## src/rtl/mem_bus_ctrl_pkg.sv

```systemverilog
// Shared types and defaults for the region-decoded memory bus controller.
// Fault-cause codes are consumed only when MEM_FAULT_INFO_EN is defined.
package mem_bus_ctrl_pkg;

  typedef enum logic [1:0] {S_IDLE, S_MEM, S_MMIO, S_RESP} bus_state_t;

  typedef enum logic [1:0] {REG_IROM, REG_DRAM, REG_MMIO, REG_NONE} region_t;

  localparam logic [1:0] CAUSE_UNMAPPED  = 2'd0;
  localparam logic [1:0] CAUSE_MISALIGN  = 2'd1;
  localparam logic [1:0] CAUSE_ROM_WRITE = 2'd2;
  localparam logic [1:0] CAUSE_TIMEOUT   = 2'd3;

  localparam int unsigned DEF_IROM_BASE = 32'h0000_0000;
  localparam int unsigned DEF_IROM_SIZE = 4096;
  localparam int unsigned DEF_DRAM_BASE = 32'h0000_1000;
  localparam int unsigned DEF_DRAM_SIZE = 4096;
  localparam int unsigned DEF_MMIO_BASE = 32'h0000_8000;
  localparam int unsigned DEF_MMIO_SIZE = 256;

endpackage

```

## src/rtl/mem_region_decode.sv

```systemverilog
// Combinational address decode: region select, region offset and fault flag.
// The fault-cause output exists only when MEM_FAULT_INFO_EN is defined.
module mem_region_decode
  import mem_bus_ctrl_pkg::*;
#(
  parameter int          WIDTH      = 32,
  parameter int          ADDR_WIDTH = 32,
  parameter int unsigned IROM_BASE  = DEF_IROM_BASE,
  parameter int unsigned IROM_SIZE  = DEF_IROM_SIZE,
  parameter int unsigned DRAM_BASE  = DEF_DRAM_BASE,
  parameter int unsigned DRAM_SIZE  = DEF_DRAM_SIZE,
  parameter int unsigned MMIO_BASE  = DEF_MMIO_BASE,
  parameter int unsigned MMIO_SIZE  = DEF_MMIO_SIZE
) (
  input  logic [ADDR_WIDTH-1:0] i_addr,
  input  logic                  i_we,
  input  logic [WIDTH/8-1:0]    i_be,
  output region_t               o_region,
  output logic [ADDR_WIDTH-1:0] o_offset,
  output logic                  o_fault
`ifdef MEM_FAULT_INFO_EN
  ,
  output logic [1:0]            o_cause
`endif
);

  localparam logic [ADDR_WIDTH-1:0] ALIGN_MASK = ADDR_WIDTH'(WIDTH/8 - 1);
  localparam logic [ADDR_WIDTH-1:0] IROM_MASK  = ADDR_WIDTH'(IROM_SIZE - 1);
  localparam logic [ADDR_WIDTH-1:0] DRAM_MASK  = ADDR_WIDTH'(DRAM_SIZE - 1);
  localparam logic [ADDR_WIDTH-1:0] MMIO_MASK  = ADDR_WIDTH'(MMIO_SIZE - 1);

  logic w_misaligned;
  logic w_hit_irom;
  logic w_hit_dram;
  logic w_hit_mmio;

  assign w_misaligned = (i_addr & ALIGN_MASK) != '0;
  assign w_hit_irom   = (i_addr & ~IROM_MASK) == ADDR_WIDTH'(IROM_BASE);
  assign w_hit_dram   = (i_addr & ~DRAM_MASK) == ADDR_WIDTH'(DRAM_BASE);
  assign w_hit_mmio   = (i_addr & ~MMIO_MASK) == ADDR_WIDTH'(MMIO_BASE);

  always_comb begin
    o_region = REG_NONE;
    o_offset = '0;
    if (w_hit_irom) begin
      o_region = REG_IROM;
      o_offset = i_addr & IROM_MASK;
    end else if (w_hit_dram) begin
      o_region = REG_DRAM;
      o_offset = i_addr & DRAM_MASK;
    end else if (w_hit_mmio) begin
      o_region = REG_MMIO;
      o_offset = i_addr & MMIO_MASK;
    end
  end

  assign o_fault = w_misaligned || (o_region == REG_NONE) ||
                   (i_we && ((o_region == REG_IROM) || (i_be == '0)));

`ifdef MEM_FAULT_INFO_EN
  // An empty byte-enable store is reported with the misaligned code.
  always_comb begin
    if (w_misaligned)                         o_cause = CAUSE_MISALIGN;
    else if (o_region == REG_NONE)            o_cause = CAUSE_UNMAPPED;
    else if (i_we && o_region == REG_IROM)    o_cause = CAUSE_ROM_WRITE;
    else                                      o_cause = CAUSE_MISALIGN;
  end
`endif

endmodule

```

## src/rtl/mem_bus_ctrl.sv

```systemverilog
// CPU load/store to IROM / DRAM / MMIO bus controller with fault reporting.
// Define MEM_FAULT_INFO_EN to add fault_addr_o / fault_cause_o.
module mem_bus_ctrl
  import mem_bus_ctrl_pkg::*;
#(
  parameter int          WIDTH        = 32,
  parameter int          ADDR_WIDTH   = 32,
  parameter int unsigned IROM_BASE    = DEF_IROM_BASE,
  parameter int unsigned IROM_SIZE    = DEF_IROM_SIZE,
  parameter int unsigned DRAM_BASE    = DEF_DRAM_BASE,
  parameter int unsigned DRAM_SIZE    = DEF_DRAM_SIZE,
  parameter int unsigned MMIO_BASE    = DEF_MMIO_BASE,
  parameter int unsigned MMIO_SIZE    = DEF_MMIO_SIZE,
  parameter int          MMIO_TIMEOUT = 15
) (
  input  logic                  clk,
  input  logic                  rst,
  input  logic                  req_i,
  input  logic                  we_i,
  input  logic [ADDR_WIDTH-1:0] addr_i,
  input  logic [WIDTH-1:0]      wdata_i,
  input  logic [WIDTH/8-1:0]    be_i,
  output logic                  ready_o,
  output logic                  rvalid_o,
  output logic [WIDTH-1:0]      rdata_o,
  output logic                  fault_o,
  output logic [ADDR_WIDTH-1:0] irom_addr_o,
  input  logic [WIDTH-1:0]      irom_rdata_i,
  output logic [WIDTH/8-1:0]    dram_we_o,
  output logic [ADDR_WIDTH-1:0] dram_addr_o,
  output logic [WIDTH-1:0]      dram_wdata_o,
  input  logic [WIDTH-1:0]      dram_rdata_i,
  output logic                  mmio_req_o,
  output logic                  mmio_we_o,
  output logic [ADDR_WIDTH-1:0] mmio_addr_o,
  output logic [WIDTH-1:0]      mmio_wdata_o,
  input  logic                  mmio_ack_i,
  input  logic [WIDTH-1:0]      mmio_rdata_i
`ifdef MEM_FAULT_INFO_EN
  ,
  output logic [ADDR_WIDTH-1:0] fault_addr_o,
  output logic [1:0]            fault_cause_o
`endif
);

  localparam int CNT_W = $clog2(MMIO_TIMEOUT + 1);

  bus_state_t            r_state, w_next;
  region_t               w_region, r_region;
  logic [ADDR_WIDTH-1:0] w_offset, r_mmio_addr;
  logic                  w_fault, w_accept, w_timeout, w_mmio_done;
  logic                  r_we, r_fault;
  logic [WIDTH-1:0]      r_mmio_wdata, r_rdata;
  logic [CNT_W-1:0]      r_cnt;
`ifdef MEM_FAULT_INFO_EN
  logic [1:0]            w_cause;
  logic [ADDR_WIDTH-1:0] r_addr;
  logic [ADDR_WIDTH-1:0] r_fault_addr;
  logic [1:0]            r_fault_cause;
`endif

  mem_region_decode #(
    .WIDTH(WIDTH), .ADDR_WIDTH(ADDR_WIDTH),
    .IROM_BASE(IROM_BASE), .IROM_SIZE(IROM_SIZE),
    .DRAM_BASE(DRAM_BASE), .DRAM_SIZE(DRAM_SIZE),
    .MMIO_BASE(MMIO_BASE), .MMIO_SIZE(MMIO_SIZE)
  ) u_decode (
    .i_addr   (addr_i),
    .i_we     (we_i),
    .i_be     (be_i),
    .o_region (w_region),
    .o_offset (w_offset),
    .o_fault  (w_fault)
`ifdef MEM_FAULT_INFO_EN
    ,
    .o_cause  (w_cause)
`endif
  );

  assign w_accept    = req_i && (r_state == S_IDLE);
  assign w_timeout   = (r_cnt == CNT_W'(MMIO_TIMEOUT - 1));
  assign w_mmio_done = (r_state == S_MMIO) && (mmio_ack_i || w_timeout);

  assign irom_addr_o  = addr_i & ~ADDR_WIDTH'(WIDTH/8 - 1);
  assign dram_addr_o  = w_offset;
  assign dram_wdata_o = wdata_i;
  assign mmio_we_o    = r_we;
  assign mmio_addr_o  = r_mmio_addr;
  assign mmio_wdata_o = r_mmio_wdata;

  always_comb begin
    w_next     = r_state;
    ready_o    = 1'b0;
    rvalid_o   = 1'b0;
    fault_o    = 1'b0;
    rdata_o    = '0;
    dram_we_o  = '0;
    mmio_req_o = 1'b0;
    case (r_state)
      S_IDLE: begin
        ready_o = 1'b1;
        if (req_i) begin
          if (w_fault) begin
            w_next = S_RESP;
          end else if (w_region == REG_MMIO) begin
            w_next = S_MMIO;
          end else begin
            w_next = S_MEM;
            if (we_i && w_region == REG_DRAM) dram_we_o = be_i;
          end
        end
      end
      // Synchronous memories answer in the cycle after the address was driven.
      S_MEM: begin
        rvalid_o = 1'b1;
        if (!r_we) rdata_o = (r_region == REG_IROM) ? irom_rdata_i : dram_rdata_i;
        w_next = S_IDLE;
      end
      S_MMIO: begin
        mmio_req_o = 1'b1;
        if (mmio_ack_i || w_timeout) w_next = S_RESP;
      end
      S_RESP: begin
        rvalid_o = 1'b1;
        rdata_o  = r_rdata;
        fault_o  = r_fault;
        w_next   = S_IDLE;
      end
      default: w_next = S_IDLE;
    endcase
  end

  always_ff @(posedge clk or posedge rst) begin
    if (rst) begin
      r_state <= S_IDLE;
      r_cnt   <= '0;
      r_fault <= 1'b0;
`ifdef MEM_FAULT_INFO_EN
      r_fault_addr  <= '0;
      r_fault_cause <= '0;
`endif
    end else begin
      r_state <= w_next;
      if (w_accept) begin
        r_cnt   <= '0;
        r_fault <= w_fault;
      end else if (r_state == S_MMIO) begin
        // An ack arriving on the last wait cycle still completes cleanly.
        if (mmio_ack_i)     r_fault <= 1'b0;
        else if (w_timeout) r_fault <= 1'b1;
        else                r_cnt   <= r_cnt + 1'b1;
      end
`ifdef MEM_FAULT_INFO_EN
      if (w_accept && w_fault) begin
        r_fault_addr  <= addr_i;
        r_fault_cause <= w_cause;
      end else if (r_state == S_MMIO && !mmio_ack_i && w_timeout) begin
        r_fault_addr  <= r_addr;
        r_fault_cause <= CAUSE_TIMEOUT;
      end
`endif
    end
  end

  always_ff @(posedge clk) begin
    if (w_accept) begin
      r_region     <= w_region;
      r_we         <= we_i;
      r_mmio_addr  <= w_offset;
      r_mmio_wdata <= wdata_i;
`ifdef MEM_FAULT_INFO_EN
      r_addr       <= addr_i;
`endif
    end
    if (w_accept && w_fault)
      r_rdata <= '0;
    else if (w_mmio_done)
      r_rdata <= (mmio_ack_i && !r_we) ? mmio_rdata_i : '0;
  end

`ifdef MEM_FAULT_INFO_EN
  assign fault_addr_o  = r_fault_addr;
  assign fault_cause_o = r_fault_cause;
`endif

endmodule
```

## config.mk

```make
export PLATFORM = ihp-sg13g2
export DESIGN_NAME = mem_bus_ctrl
export DESIGN_NICKNAME = d
export VERILOG_FILES = /design/src/rtl/mem_bus_ctrl_pkg.sv /design/src/rtl/mem_region_decode.sv /design/src/rtl/mem_bus_ctrl.sv
export SDC_FILE = /design/constraint.sdc
export NUM_CORES = 1
export LEC_CHECK = 0
export ABC_CLOCK_PERIOD_IN_PS = 1400
export BUFFER_PORTS_ARGS = -buffer_cell sg13g2_buf_2
export CAP_MARGIN = 5
export CORE_UTILIZATION = 40
export CTS_BUF_LIST = sg13g2_buf_2 sg13g2_buf_4 sg13g2_buf_8
export DETAILED_ROUTE_END_ITERATION = 10
export PLACE_DENSITY = 0.76
export REMOVE_ABC_BUFFERS = 1
export SYNTH_ARGS = -nofsm -noshare
export SYNTH_HDL_FRONTEND = slang
export SYNTH_SLANG_ARGS = --single-unit
```

## constraint.sdc

```tcl
create_clock -name clk -period 1.4 [get_ports clk]
set_input_delay 0.07 -clock clk [delete_from_list [all_inputs] [get_ports clk]]
set_output_delay 0.07 -clock clk [all_outputs]
set_load 0.01 [all_outputs]
```

After elaboration in Yosys (flattened, before gate mapping)
Index checks and enable logic that the tools add are counted.
{ "op_classes": {"n_addsub": 1, "multipliers": 0, "div_mod_pow": 0, "magnitude_cmp": 0, "n_eq_ne": 13, "shift": 0, "mux": 32, "bitwise": 0, "reduce_logical": 23} }
{ "ops": {"columns": ["operator", "count"], "rows": [
  ["32-bit 2-to-1 mux", 3],
  ["32-bit one-hot mux with 2 select lines", 1],
  ["4-bit 2-to-1 mux", 9],
  ["32-bit zero test", 1],
  ["32-bit nonzero test", 1],
  ["24-bit by 8-bit == test with 1-bit output, second input constant", 1],
  ["12-bit 2-to-1 mux", 2],
  ["20-bit by 1-bit == test with 1-bit output, second input constant", 1],
  ["2-bit 2-to-1 mux", 6],
  ["1-bit 2-to-1 mux", 9],
  ["2-bit == test, second input constant", 4],
  ["8-bit 2-to-1 mux", 1],
  ["1-bit logical AND", 6],
  ["2-bit zero test", 3],
  ["2-bit inequality test, second input constant", 3],
  ["2-bit one-hot mux with 3 select lines", 1],
  ["4-bit by 1-bit adder with 4-bit output, second input constant", 1],
  ["2-bit by 1-bit == test with 1-bit output, second input constant", 2],
  ["4-bit == test, second input constant", 1],
  ["4-bit zero test", 1],
  ["1-bit logical OR", 4],
  ["2-bit AND reduction", 2],
  ["3-bit AND reduction", 1],
  ["3-bit nonzero test", 1],
  ["other kinds (4)", 4]
]} }
{ "totals": {"regBits": 106, "latch_bits": 0, "mem_bits_rw": 0, "rom_bits": 0, "inputBits": 169, "output_inout_bits": 201, "elab_cells": 77, "memories": 0} }

Depth between registers and ports, before layout
Gate-level depths: netlist of the first run.
{ "depth": {"depth_word": 11, "mapped_depth": 9, "ltp_nobuf": 5} }

Modules after synthesis
A second synthesis of the first run with hierarchy kept.
{ "hier_totals": {"cells_unflattened": 570, "area_unflattened_um2": 10671.1} }
{ "modules_own_cells": {"columns": ["mod", "n_inst", "cells_each", "area_per_inst_um2", "seq_area_each_um2"], "rows": [
  ["mem_bus_ctrl", 1, 517, 10112.2, 5192.8],
  ["mem_region_decode", 1, 53, 558.8, 0.0]
]} }

Least setup slack after synthesis of the first run
Ideal clock, no wire load.
{ "synth_timing": {"path_kind": "flip-flop to flip-flop", "from": "reg r_state[1]", "to": "reg r_mmio_addr[2] (netlist: mmio_addr_o[2])", "setup_ns": 0.122, "arrival_time_ns": 0.986, "t_required_ns": 1.278, "slack_ns": 0.292, "stages_incl_launch_ff": 7, "period_less_slack_ns": 1.108, "path_cell_list": "dfrbpq_1 > buf_2 > nor2_1 > and2_1 > buf_2 > buf_1 > mux2_1"} }
{ "synth_via": {"elab_chain_cells": 2} }
{ "synth_rtl": {"columns": ["item", "line", "text"], "rows": [
  ["start: declaration", "mem_bus_ctrl.sv:48", "bus_state_t r_state, w_next;"],
  ["start signal: assignment", "mem_bus_ctrl.sv:143", "r_state <= w_next;"],
  ["2-bit zero test", "mem_bus_ctrl.sv:80", "assign w_accept = req_i && (r_state == S_IDLE);"],
  ["1-bit logical AND", "mem_bus_ctrl.sv:80", null],
  ["end signal: assignment", "mem_bus_ctrl.sv:169", "r_mmio_addr <= w_offset;"],
  ["end: declaration", "mem_bus_ctrl.sv:50", "logic [ADDR_WIDTH-1:0] w_offset, r_mmio_addr;"]
]} }
No other way between the ends.
A chain may end at the register's enable or synchronous reset.

Worst setup path after layout of the first run
{ "layout_timing": {"from": "reg r_state[1]", "to": "out dram_we_o[1]"} }
{ "layout_via": {"elab_chain_cells": 2} }
{ "layout_rtl": {"columns": ["item", "line", "text"], "rows": [
  ["2-bit zero test", "mem_bus_ctrl.sv:99", "case (r_state)"],
  ["4-bit 2-to-1 mux", "mem_bus_ctrl.sv:99", null],
  ["end: declaration", "mem_bus_ctrl.sv:29", "output logic [WIDTH/8-1:0] dram_we_o,"]
]} }
No other way between the ends.

==> impl_metrics.tcl, run 1 <==
set metrics [dict create \
    ys_types 30 \
    worstRegToRegCells 6 \
    grt_pass1_vias 4864 \
    die_area_mm2 0.0331 \
    seq_power_share_pct 53.7 \
    violations "max-fanout violations" \
    drc 0 \
    fill_cells 1152 \
    fin_area_mm2 0.0124 \
    dr.pass1.iters 4 \
    period_share_pct 91.4 \
    drt-metal2-wl_um 11400 \
    drt_iter0_markers 168 \
    crit_required_ns 1.33 \
    die_x_um 182 \
    layout.nets 1075 \
    drv_fanout 1 \
    top_layer_used "Metal4" \
    powerDensity_mw_per_mm2 748 \
    grt_max_degree 17 \
    cts_tree "built" \
    setup_viol 0 \
    final_hold_viol_count 0 \
    metal3_length_um 11900 \
    path_clk_slew_ns 0.03 \
    place_area_mm2 0.0119 \
    wl_metal4_um 118 \
    path_max_fanout 6 \
    hold_class "input port to flop" \
    antenna_left 0 \
    cts.sink_count 86 \
    drv_slew 0 \
    grt_use_total_pct 9.23 \
    status "finished with violations" \
    routabilityCongestion 0.690 \
    worst_hold_slack_ns 0.0379 \
    cts_buffers 17 \
    area_growth_pct 43.9 \
    diodes 0 \
    hold_depth 2 \
    maxCapViolations 0 \
    max_slew_margin_pct 88.8 \
    arrival_ns 1.21 \
    fp.dieH_um 182 \
    cts_buffer_depth 2 \
    dp.cells 884 \
    rows 38 \
    endpoint_kind "primary output" \
    yosysSeqAreaShare_pct 48.8 \
    post_drt_via_cell_ratio 4.75 \
    synth_cells 520 \
    mappedNetlistArea_mm2 0.00863 \
    register_area_mm2 0.00421 \
    hold_buffers 0 \
    switching_share_pct 25.3 \
    min_period_ns 1.28 \
    fin_skew_ns 0.00618 \
    synth_warnings 1 \
    pin_count 370 \
    worst_pin_slew_ns 0.281 \
    dp_slack_ns 0.0655 \
    wl_um 23400 \
    p_int_mw 6.94 \
    drive_gt1_share_pct 40.7 \
    post_drt_wl_per_cell_um 25.6 \
    crit_type "flop to primary output" \
    p_clk_share_pct 16.4 \
    grt_pass1_wl_um 34500 \
    taps 0 \
    layout.cells.non_filler 914 \
    cts_root_buffer "buf_8" \
    p_sw_mw 2.35 \
    setup_slack_ns 0.120 \
    syn_area_per_cell_um2 16.6 \
    start_util_pct 41.0 \
    insertion_delay_ns 0.23 \
    yosys_register_bits 86 \
    dp_hpwl_um 20500 \
    antenna_found_initial 0 \
    critPathLaunchType "flop" \
    ir_drop_mv 17.6 \
    multi_input_area_mm2 0.00318 \
    cts_max_level 4 \
    max_freq_mhz 782 \
    placement.io_buffers 327 \
    p_comb_share_pct 29.9 \
    vias 4343 \
    core-area_mm2 0.0210 \
    overflow 0 \
    post-route-util_pct 59.1 \
    p_leak_nw 615 \
]
per-layer routing:
layer   vias to the layer above  GRT usage, %
Metal2                     1919          20.3
Metal4                        0             0
Metal1                     2399             -
Metal3                       25          16.9
Metal5                        -             0
area by class of cell:
type / count / share of cell area [%]
flip-flops and latches: 86 / 33.9
tie cells: 121 / 7.07
clock inverters: 10 / 0.438
clock buffers: 17 / 3.23
repair buffers: 382 / 27.9
inverters: 43 / 1.88
multi-input cells: 255 / 25.6
critical path: stages, from the launching register on:
cell and delay [ns]:
dfrbpq_1 0.23, nor2_2 0.09, and2_1 0.13, nand4_1 0.12, nor4_2 0.20, and2_1 0.13
buf_2 0.09
kinds of logic (layout without fill, tap and decap cells):
group	Yosys count	after routing	synth area share (%)
xor+xnor	3	3	0.505
flops	86	86	48.8
other cells	2	121	0.168
mux	72	72	15.1
simple gates	96	96	10.6
buf+inv	177	452	14.3
compound gates	84	84	10.4
path summary, 6_finish.rpt:
kind	start	to	slack [ns]
setup reg to reg	r_state[1]$_DFFE_PP0P_	mmio_wdata_o[3]$_DFFE_PP_	0.14
setup / recovery	r_state[1]$_DFFE_PP0P_	dram_we_o[1]	0.12
max in group asynchronous	rst	r_fault$_DFFE_PP0P_	1.17
hold reg to reg	r_region[1]$_DFFE_PP_	r_region[1]$_DFFE_PP_	0.30
hold / removal	wdata_i[22]	mmio_wdata_o[22]$_DFFE_PP_	0.04
min in group asynchronous	rst	r_cnt[0]$_DFFE_PP0P_	0.21
layout by cell type (no fill, tap or decap), drive strengths merged, types with 6 or more instances in the layout:
master	netlist	routed
and2	24	24
tiehi	1	79
mux2	72	72
dfrbpq	86	86
o21ai	7	7
a21oi	6	6
tielo	1	42
buf	134	399
nor2	41	41
inv	43	53
a22oi	66	66
nor4	9	9
registers in the layout, summed over array words and instances (netlist names):
| name | cells |
|---|---|
| r_cnt | 4 |
| r_state | 2 |
| r_fault | 1 |
| r_rdata | 32 |
| mmio_wdata_o | 32 |
| mmio_addr_o | 12 |
| mmio_we_o | 1 |
| r_region | 2 |
through the flow:
stage	power, mW	setup TNS [ns]
after floorplan	6.34	-64.47
after global placement	7.71	0
after detailed placement	7.78	0
after CTS	9.33	0
after global routing	9.80	-0.00478
final	9.29	0
synth_stat cells:
| master | n | area share (%) |
|---|---|---|
| nand2b_2 | 1 | 0.17 |
| nor3_1 | 2 | 0.21 |
| a21o_1 | 4 | 0.59 |
| and2_1 | 24 | 2.5 |
| or2_1 | 2 | 0.21 |
| nand3_1 | 2 | 0.21 |
| o21ai_1 | 7 | 0.74 |
| or3_1 | 1 | 0.15 |
| dfrbpq_1 | 86 | 49 |
| a21oi_1 | 6 | 0.63 |
| tielo | 1 | 0.084 |
| nor4_1 | 2 | 0.25 |
| nor3_2 | 1 | 0.19 |
| nand2_1 | 4 | 0.34 |
| buf_1 | 128 | 11 |
| buf_4 | 3 | 0.50 |
| or4_1 | 1 | 0.17 |
| nor2_1 | 41 | 3.4 |
| or2_2 | 1 | 0.13 |
| inv_1 | 43 | 2.7 |
| xor2_1 | 3 | 0.50 |
| nor2b_1 | 2 | 0.21 |
| a22oi_1 | 66 | 8.3 |
| and4_1 | 1 | 0.17 |
| nand4_1 | 4 | 0.50 |
| buf_2 | 3 | 0.32 |
| nor4_2 | 7 | 1.8 |
| a221oi_1 | 1 | 0.17 |
| tiehi | 1 | 0.084 |
| mux2_1 | 72 | 15 |
repair_timing:
action                                  4_1_cts  5_1_grt
gates resized for setup                       1        4
setup buffers                                 0        3
pin swaps                                     0        4
endpoints found under the setup margin       32       22
power by group through the flow:
stage | Sequential (mW) | Combinational [mW] | Clock [mW]
floorplan | 5.02 | 1.31 | 0
global placement | 5.00 | 2.71 | 0
global route | 5.08 | 3.06 | 1.67
finish | 4.99 | 2.77 | 1.53
detailed placement | 5.03 | 2.75 | 0
CTS | 5.00 | 2.76 | 1.57
Power figures use the tool's default switching activity.
==> inputs of run 2 (changes only) <==
- CORE_UTILIZATION: 40 -> 45
- PLACE_DENSITY: 0.76 -> 0.84
==> impl_metrics.tcl, run 2 (synthesis results as in run 1) <==
set metrics [dict create \
    fp.dieH_um 173 \
    fin_skew_ns 0.00396 \
    rows 36 \
    post_drt_via_cell_ratio 5.07 \
    min_period_ns 1.37 \
    area_growth_pct 58.4 \
    register_area_mm2 0.00422 \
    crit_type "input port to primary output" \
    antenna_left 0 \
    ff2ff_setup_slack_ns 0.12 \
    overflow 0 \
    cts_buffers 17 \
    min_from "addr_i[7]" \
    post_drt_wl_per_cell_um 27.9 \
    violations "max-fanout violations" \
    drive_gt1_share_pct 38.4 \
    maxCapViolations 0 \
    die_area_mm2 0.0301 \
    grt_pass1_vias 5255 \
    status "finished with violations" \
    grt_pass1_wl_um 40200 \
    metal3_length_um 12300 \
    routabilityCongestion 0.677 \
    drv_fanout 1 \
    path_clk_slew_ns 0.03 \
    r2r-end "mmio_wdata_o[29]$_DFFE_PP_" \
    rr_startpoint "r_state[1]$_DFFE_PP0P_" \
    drt-metal2-wl_um 14200 \
    pin_count 370 \
    max_slew_margin_pct 88.2 \
    setup_viol 0 \
    hold_depth 3 \
    cts_buffer_depth 2 \
    final_cell_mix "339 x buf_2, 84 x dfrbpq_1, 79 x tiehi, 78 x dlygate4sd3_1, 72 x mux2_1" \
    crit_required_ns 1.33 \
    p_leak_nw 443 \
    dr.pass1.iters 4 \
    core-area_mm2 0.0187 \
    cts_root_buffer "buf_4" \
    max_freq_mhz 728 \
    final_common_cell "buf_2" \
    worst_pin_slew_ns 0.296 \
    min_to "mmio_addr_o[7]$_DFFE_PP_" \
    dp_slack_ns 0.104 \
    cts_max_level 4 \
    drv_slew 0 \
    dp_hpwl_um 20900 \
    layout.nets 1150 \
    fill_cells 793 \
    die_x_um 173 \
    grt_max_degree 17 \
    powerDensity_mw_per_mm2 697 \
    wl_um 27600 \
    drc 0 \
    endpoint_kind "primary output" \
    period_share_pct 98.1 \
    worstRegToRegCells 7 \
    diodes 0 \
    antenna_found_initial 0 \
    hold_class "input port to flop" \
    grt_use_total_pct 11.9 \
    finalPower_mw 9.53 \
    taps 0 \
    wl_metal4_um 1060 \
    final_hold_viol_count 0 \
    cts_tree "built" \
    drt_iter0_markers 288 \
    arrival_ns 1.30 \
    placement.io_buffers 327 \
    start_util_pct 46.0 \
    vias 5013 \
    path_max_fanout 4 \
    critPathLaunchType "input port" \
    insertion_delay_ns 0.33 \
    setup_slack_ns 0.0269 \
    ir_drop_mv 8.55 \
    rsz0062_at_grt "true" \
    cts.sink_count 86 \
    multi_input_area_mm2 0.00318 \
]
-- run 2: cell count changes in the layout (fill, tap and decap cells not counted), moves of 3 or more --
cell           before  now
dlygate4sd3_1       0   78
buf_1              39   32
buf_2             336  339
buf_4               4    7
-- run 2: how the worst max path moves through the flow --
stage | end | cells after the start | start | slack, ns
detailed placement | r_rdata[20]$_SDFFE_PP0P_ | 8 | addr_i[20] | 0.10
CTS | rdata_o[4] | 7 | r_state[0]$_DFFE_PP0P_ | 0.002
floorplan | r_fault$_DFFE_PP0P_ | 4 | r_state[1]$_DFFE_PP0P_ | -1.33
global route | dram_we_o[0] | 6 | r_state[1]$_DFFE_PP0P_ | -0.03
finish | dram_we_o[0] | 8 | addr_i[1] | 0.03
global placement | mmio_wdata_o[20]$_DFFE_PP_ | 5 | r_state[1]$_DFFE_PP0P_ | 0.16
-- run 2: area by class of cell --
type / instances / share of cell area [%]
multi-input cells: 255 / 23.3
clock inverters: 10 / 0.398
repair buffers: 457 / 34.5
clock buffers: 17 / 2.87
inverters: 43 / 1.71
flip-flops and latches: 86 / 30.8
tie cells: 121 / 6.42
-- run 2: per-stage QoR --
stage,utilization [%],std cells,hold WS [ns],area (µm²),TNS [ns]
global route,72.9,989,0.0100,13700,-0.0831
CTS,72.4,983,0.00127,13600,0
detailed placement,63.2,879,0.269,11900,0
global placement,63.2,879,0.264,11900,0
finish,72.9,989,0.0317,13700,0
floorplan,-,505,0.140,8500,-64.47
-- run 2: repair_timing --
item                                    4_1_cts  5_1_grt
endpoints found under the setup margin       27       36
setup buffers                                 1        4
pin swaps                                     5        6
hold endpoints to repair                     76        2
gates resized for setup                       6       11
hold buffers                                 76        2
-- run 2: critical path, cell delays in order --
cell and delay (ns):
dlygate4sd3_1 0.37, buf_2 0.09, or2_1 0.14, a21oi_1 0.08
nand4_1 0.14, nor4_2 0.18, and2_1 0.14, buf_2 0.09
-- run 2: layer usage --
| layer | share of wire (%) | global-route usage [%] |
|---|---|---|
| Metal2 | 52 | 29.7 |
| Metal3 | 44 | 18.6 |
| Metal4 | 3.8 | 0.732 |
| Metal5 | 0 | 0 |
-- run 2: where the power goes --
group          total [mW]  internal (mW)  switching [mW]
Clock                1.52          0.882           0.640
Combinational        3.00           1.50            1.50
Sequential           5.02           4.65           0.370
Total                9.53           7.02            2.51
==> inputs of run 3 (changes only) <==
- CTS_BUF_LIST: sg13g2_buf_2 sg13g2_buf_4 sg13g2_buf_8 -> sg13g2_buf_8
- RECOVER_POWER: unset -> 25
==> impl_metrics.tcl, run 3 (synthesis results as in run 1) <==
set metrics [dict create \
    insertion_delay_ns 0.23 \
    overflow 0 \
    diodes 0 \
    core-area_mm2 0.0187 \
    area_growth_pct 41.9 \
    taps 0 \
    final_cell_mix "286 x buf_2, 86 x buf_1, 85 x dfrbpq_1, 79 x tiehi, 72 x mux2_1" \
    final_hold_viol_count 0 \
    cts_tree "built" \
    antenna_left 0 \
    path_clk_slew_ns 0.03 \
    post-route-util_pct 65.3 \
    grt_use_total_pct 10.3 \
    hold_buffers 0 \
    hold_class "input port to flop" \
    die_x_um 173 \
    final_common_cell "buf_2" \
    maxCapViolations 0 \
    fill_cells 989 \
    endpoint_kind "primary output" \
    routabilityCongestion 0.677 \
    powerDensity_mw_per_mm2 760 \
    cts_root_buffer "buf_8" \
    placement.io_buffers 327 \
    multi_input_area_mm2 0.00318 \
    p_leak_nw 483 \
    fp.dieH_um 173 \
    cts_max_level 4 \
    setup_viol 0 \
    layout.nets 1069 \
    worst_pin_slew_ns 0.287 \
    min_period_ns 1.31 \
    wl_um 24000 \
    drt_iter0_markers 159 \
    path_max_fanout 5 \
    pin_count 370 \
    drive_gt1_share_pct 35.2 \
    crit_type "flop to primary output" \
    post_drt_via_cell_ratio 4.84 \
    rows 36 \
    status "finished with violations" \
    violations "max-fanout violations" \
    max_slew_margin_pct 88.5 \
    post_drt_wl_per_cell_um 26.4 \
    antenna_found_initial 0 \
    worst_hold_slack_ns 0.0394 \
    dr.pass1.iters 4 \
    crit_required_ns 1.33 \
    grt_pass1_wl_um 35100 \
    drv_fanout 1 \
    max_freq_mhz 764 \
    ir_drop_mv 23.6 \
    cts_buffers 17 \
    grt_max_degree 17 \
    grt_pass1_vias 4810 \
    critPathLaunchType "flop" \
    drc 0 \
    drv_slew 0 \
    die_area_mm2 0.0301 \
    arrival_ns 1.24 \
    cts.sink_count 86 \
    finalSetupTns_ns 0 \
    fin_skew_ns 0.00555 \
    register_area_mm2 0.00421 \
    vias 4399 \
    start_util_pct 46.0 \
    cts_buffer_depth 2 \
    period_share_pct 93.5 \
    dp_hpwl_um 20900 \
]
-- run 3: metal layers --
metal	vias to the layer above	GRT usage [%]	wire length [µm]
Metal5	-	0	0
Metal4	0	0.119	127
Metal3	20	17.7	11400
Metal2	1993	24.2	12500
Metal1	2386	-	-
-- run 3: repair_timing --
action,in CTS,in global routing
pin swaps,0,4
setup buffers,0,2
resized for setup,1,5
setup endpoints to repair,4,7
-- run 3: critical path, cell delays in order (launching register included) --
cell	delay [ns]
dfrbpq_1	0.21
nor2_2	0.09
and2_2	0.14
nand4_1	0.14
nor4_2	0.21
and2_1	0.13
buf_2	0.09
-- run 3: power by group --
| part | internal, mW | switching [mW] |
|---|---|---|
| sequential | 4.65 | 0.353 |
| clock | 0.905 | 0.634 |
| combinational | 1.34 | 1.42 |
-- run 3: path summary, 6_finish.rpt --
| kind | startpoint | endpoint | slack (ns) | cells past startpoint |
|---|---|---|---|---|
| min in group asynchronous | rst | r_cnt[1]$_DFFE_PP0P_ | 0.23 | 2 |
| worst max-delay path | r_state[0]$_DFFE_PP0P_ | dram_we_o[3] | 0.09 | 6 |
| worst min register to register | r_region[0]$_DFFE_PP_ | r_region[0]$_DFFE_PP_ | 0.29 | 2 |
| worst max register to register | r_cnt[0]$_DFFE_PP0P_ | r_rdata[20]$_SDFFE_PP0P_ | 0.13 | 7 |
| max in group asynchronous | rst | r_state[0]$_DFFE_PP0P_ | 1.15 | 2 |
| worst min-delay path | mmio_rdata_i[24] | r_rdata[24]$_SDFFE_PP0P_ | 0.04 | 3 |
-- run 3: metrics by stage --
step / setup slack (ns) / instance area, µm² / power (mW) / std cells
final: 0.0917 / 12200 / 9.30 / 908
after global routing: -0.00339 / 12200 / 9.77 / 908
after CTS: 0.0168 / 12300 / 9.34 / 906
after detailed placement: 0.104 / 11900 / 7.78 / 879
after global placement: 0.157 / 11900 / 7.67 / 879
after floorplan: -1.33 / 8500 / 6.34 / 505
-- run 3: layout make-up --
cell class / count / share of cell area [%]
clock buffer: 17 / 3.28
clock inverter: 10 / 0.445
inverter: 43 / 1.91
multi-input combinational: 255 / 25.9
sequential: 86 / 34.4
tie: 121 / 7.17
timing repair buffer: 376 / 26.8
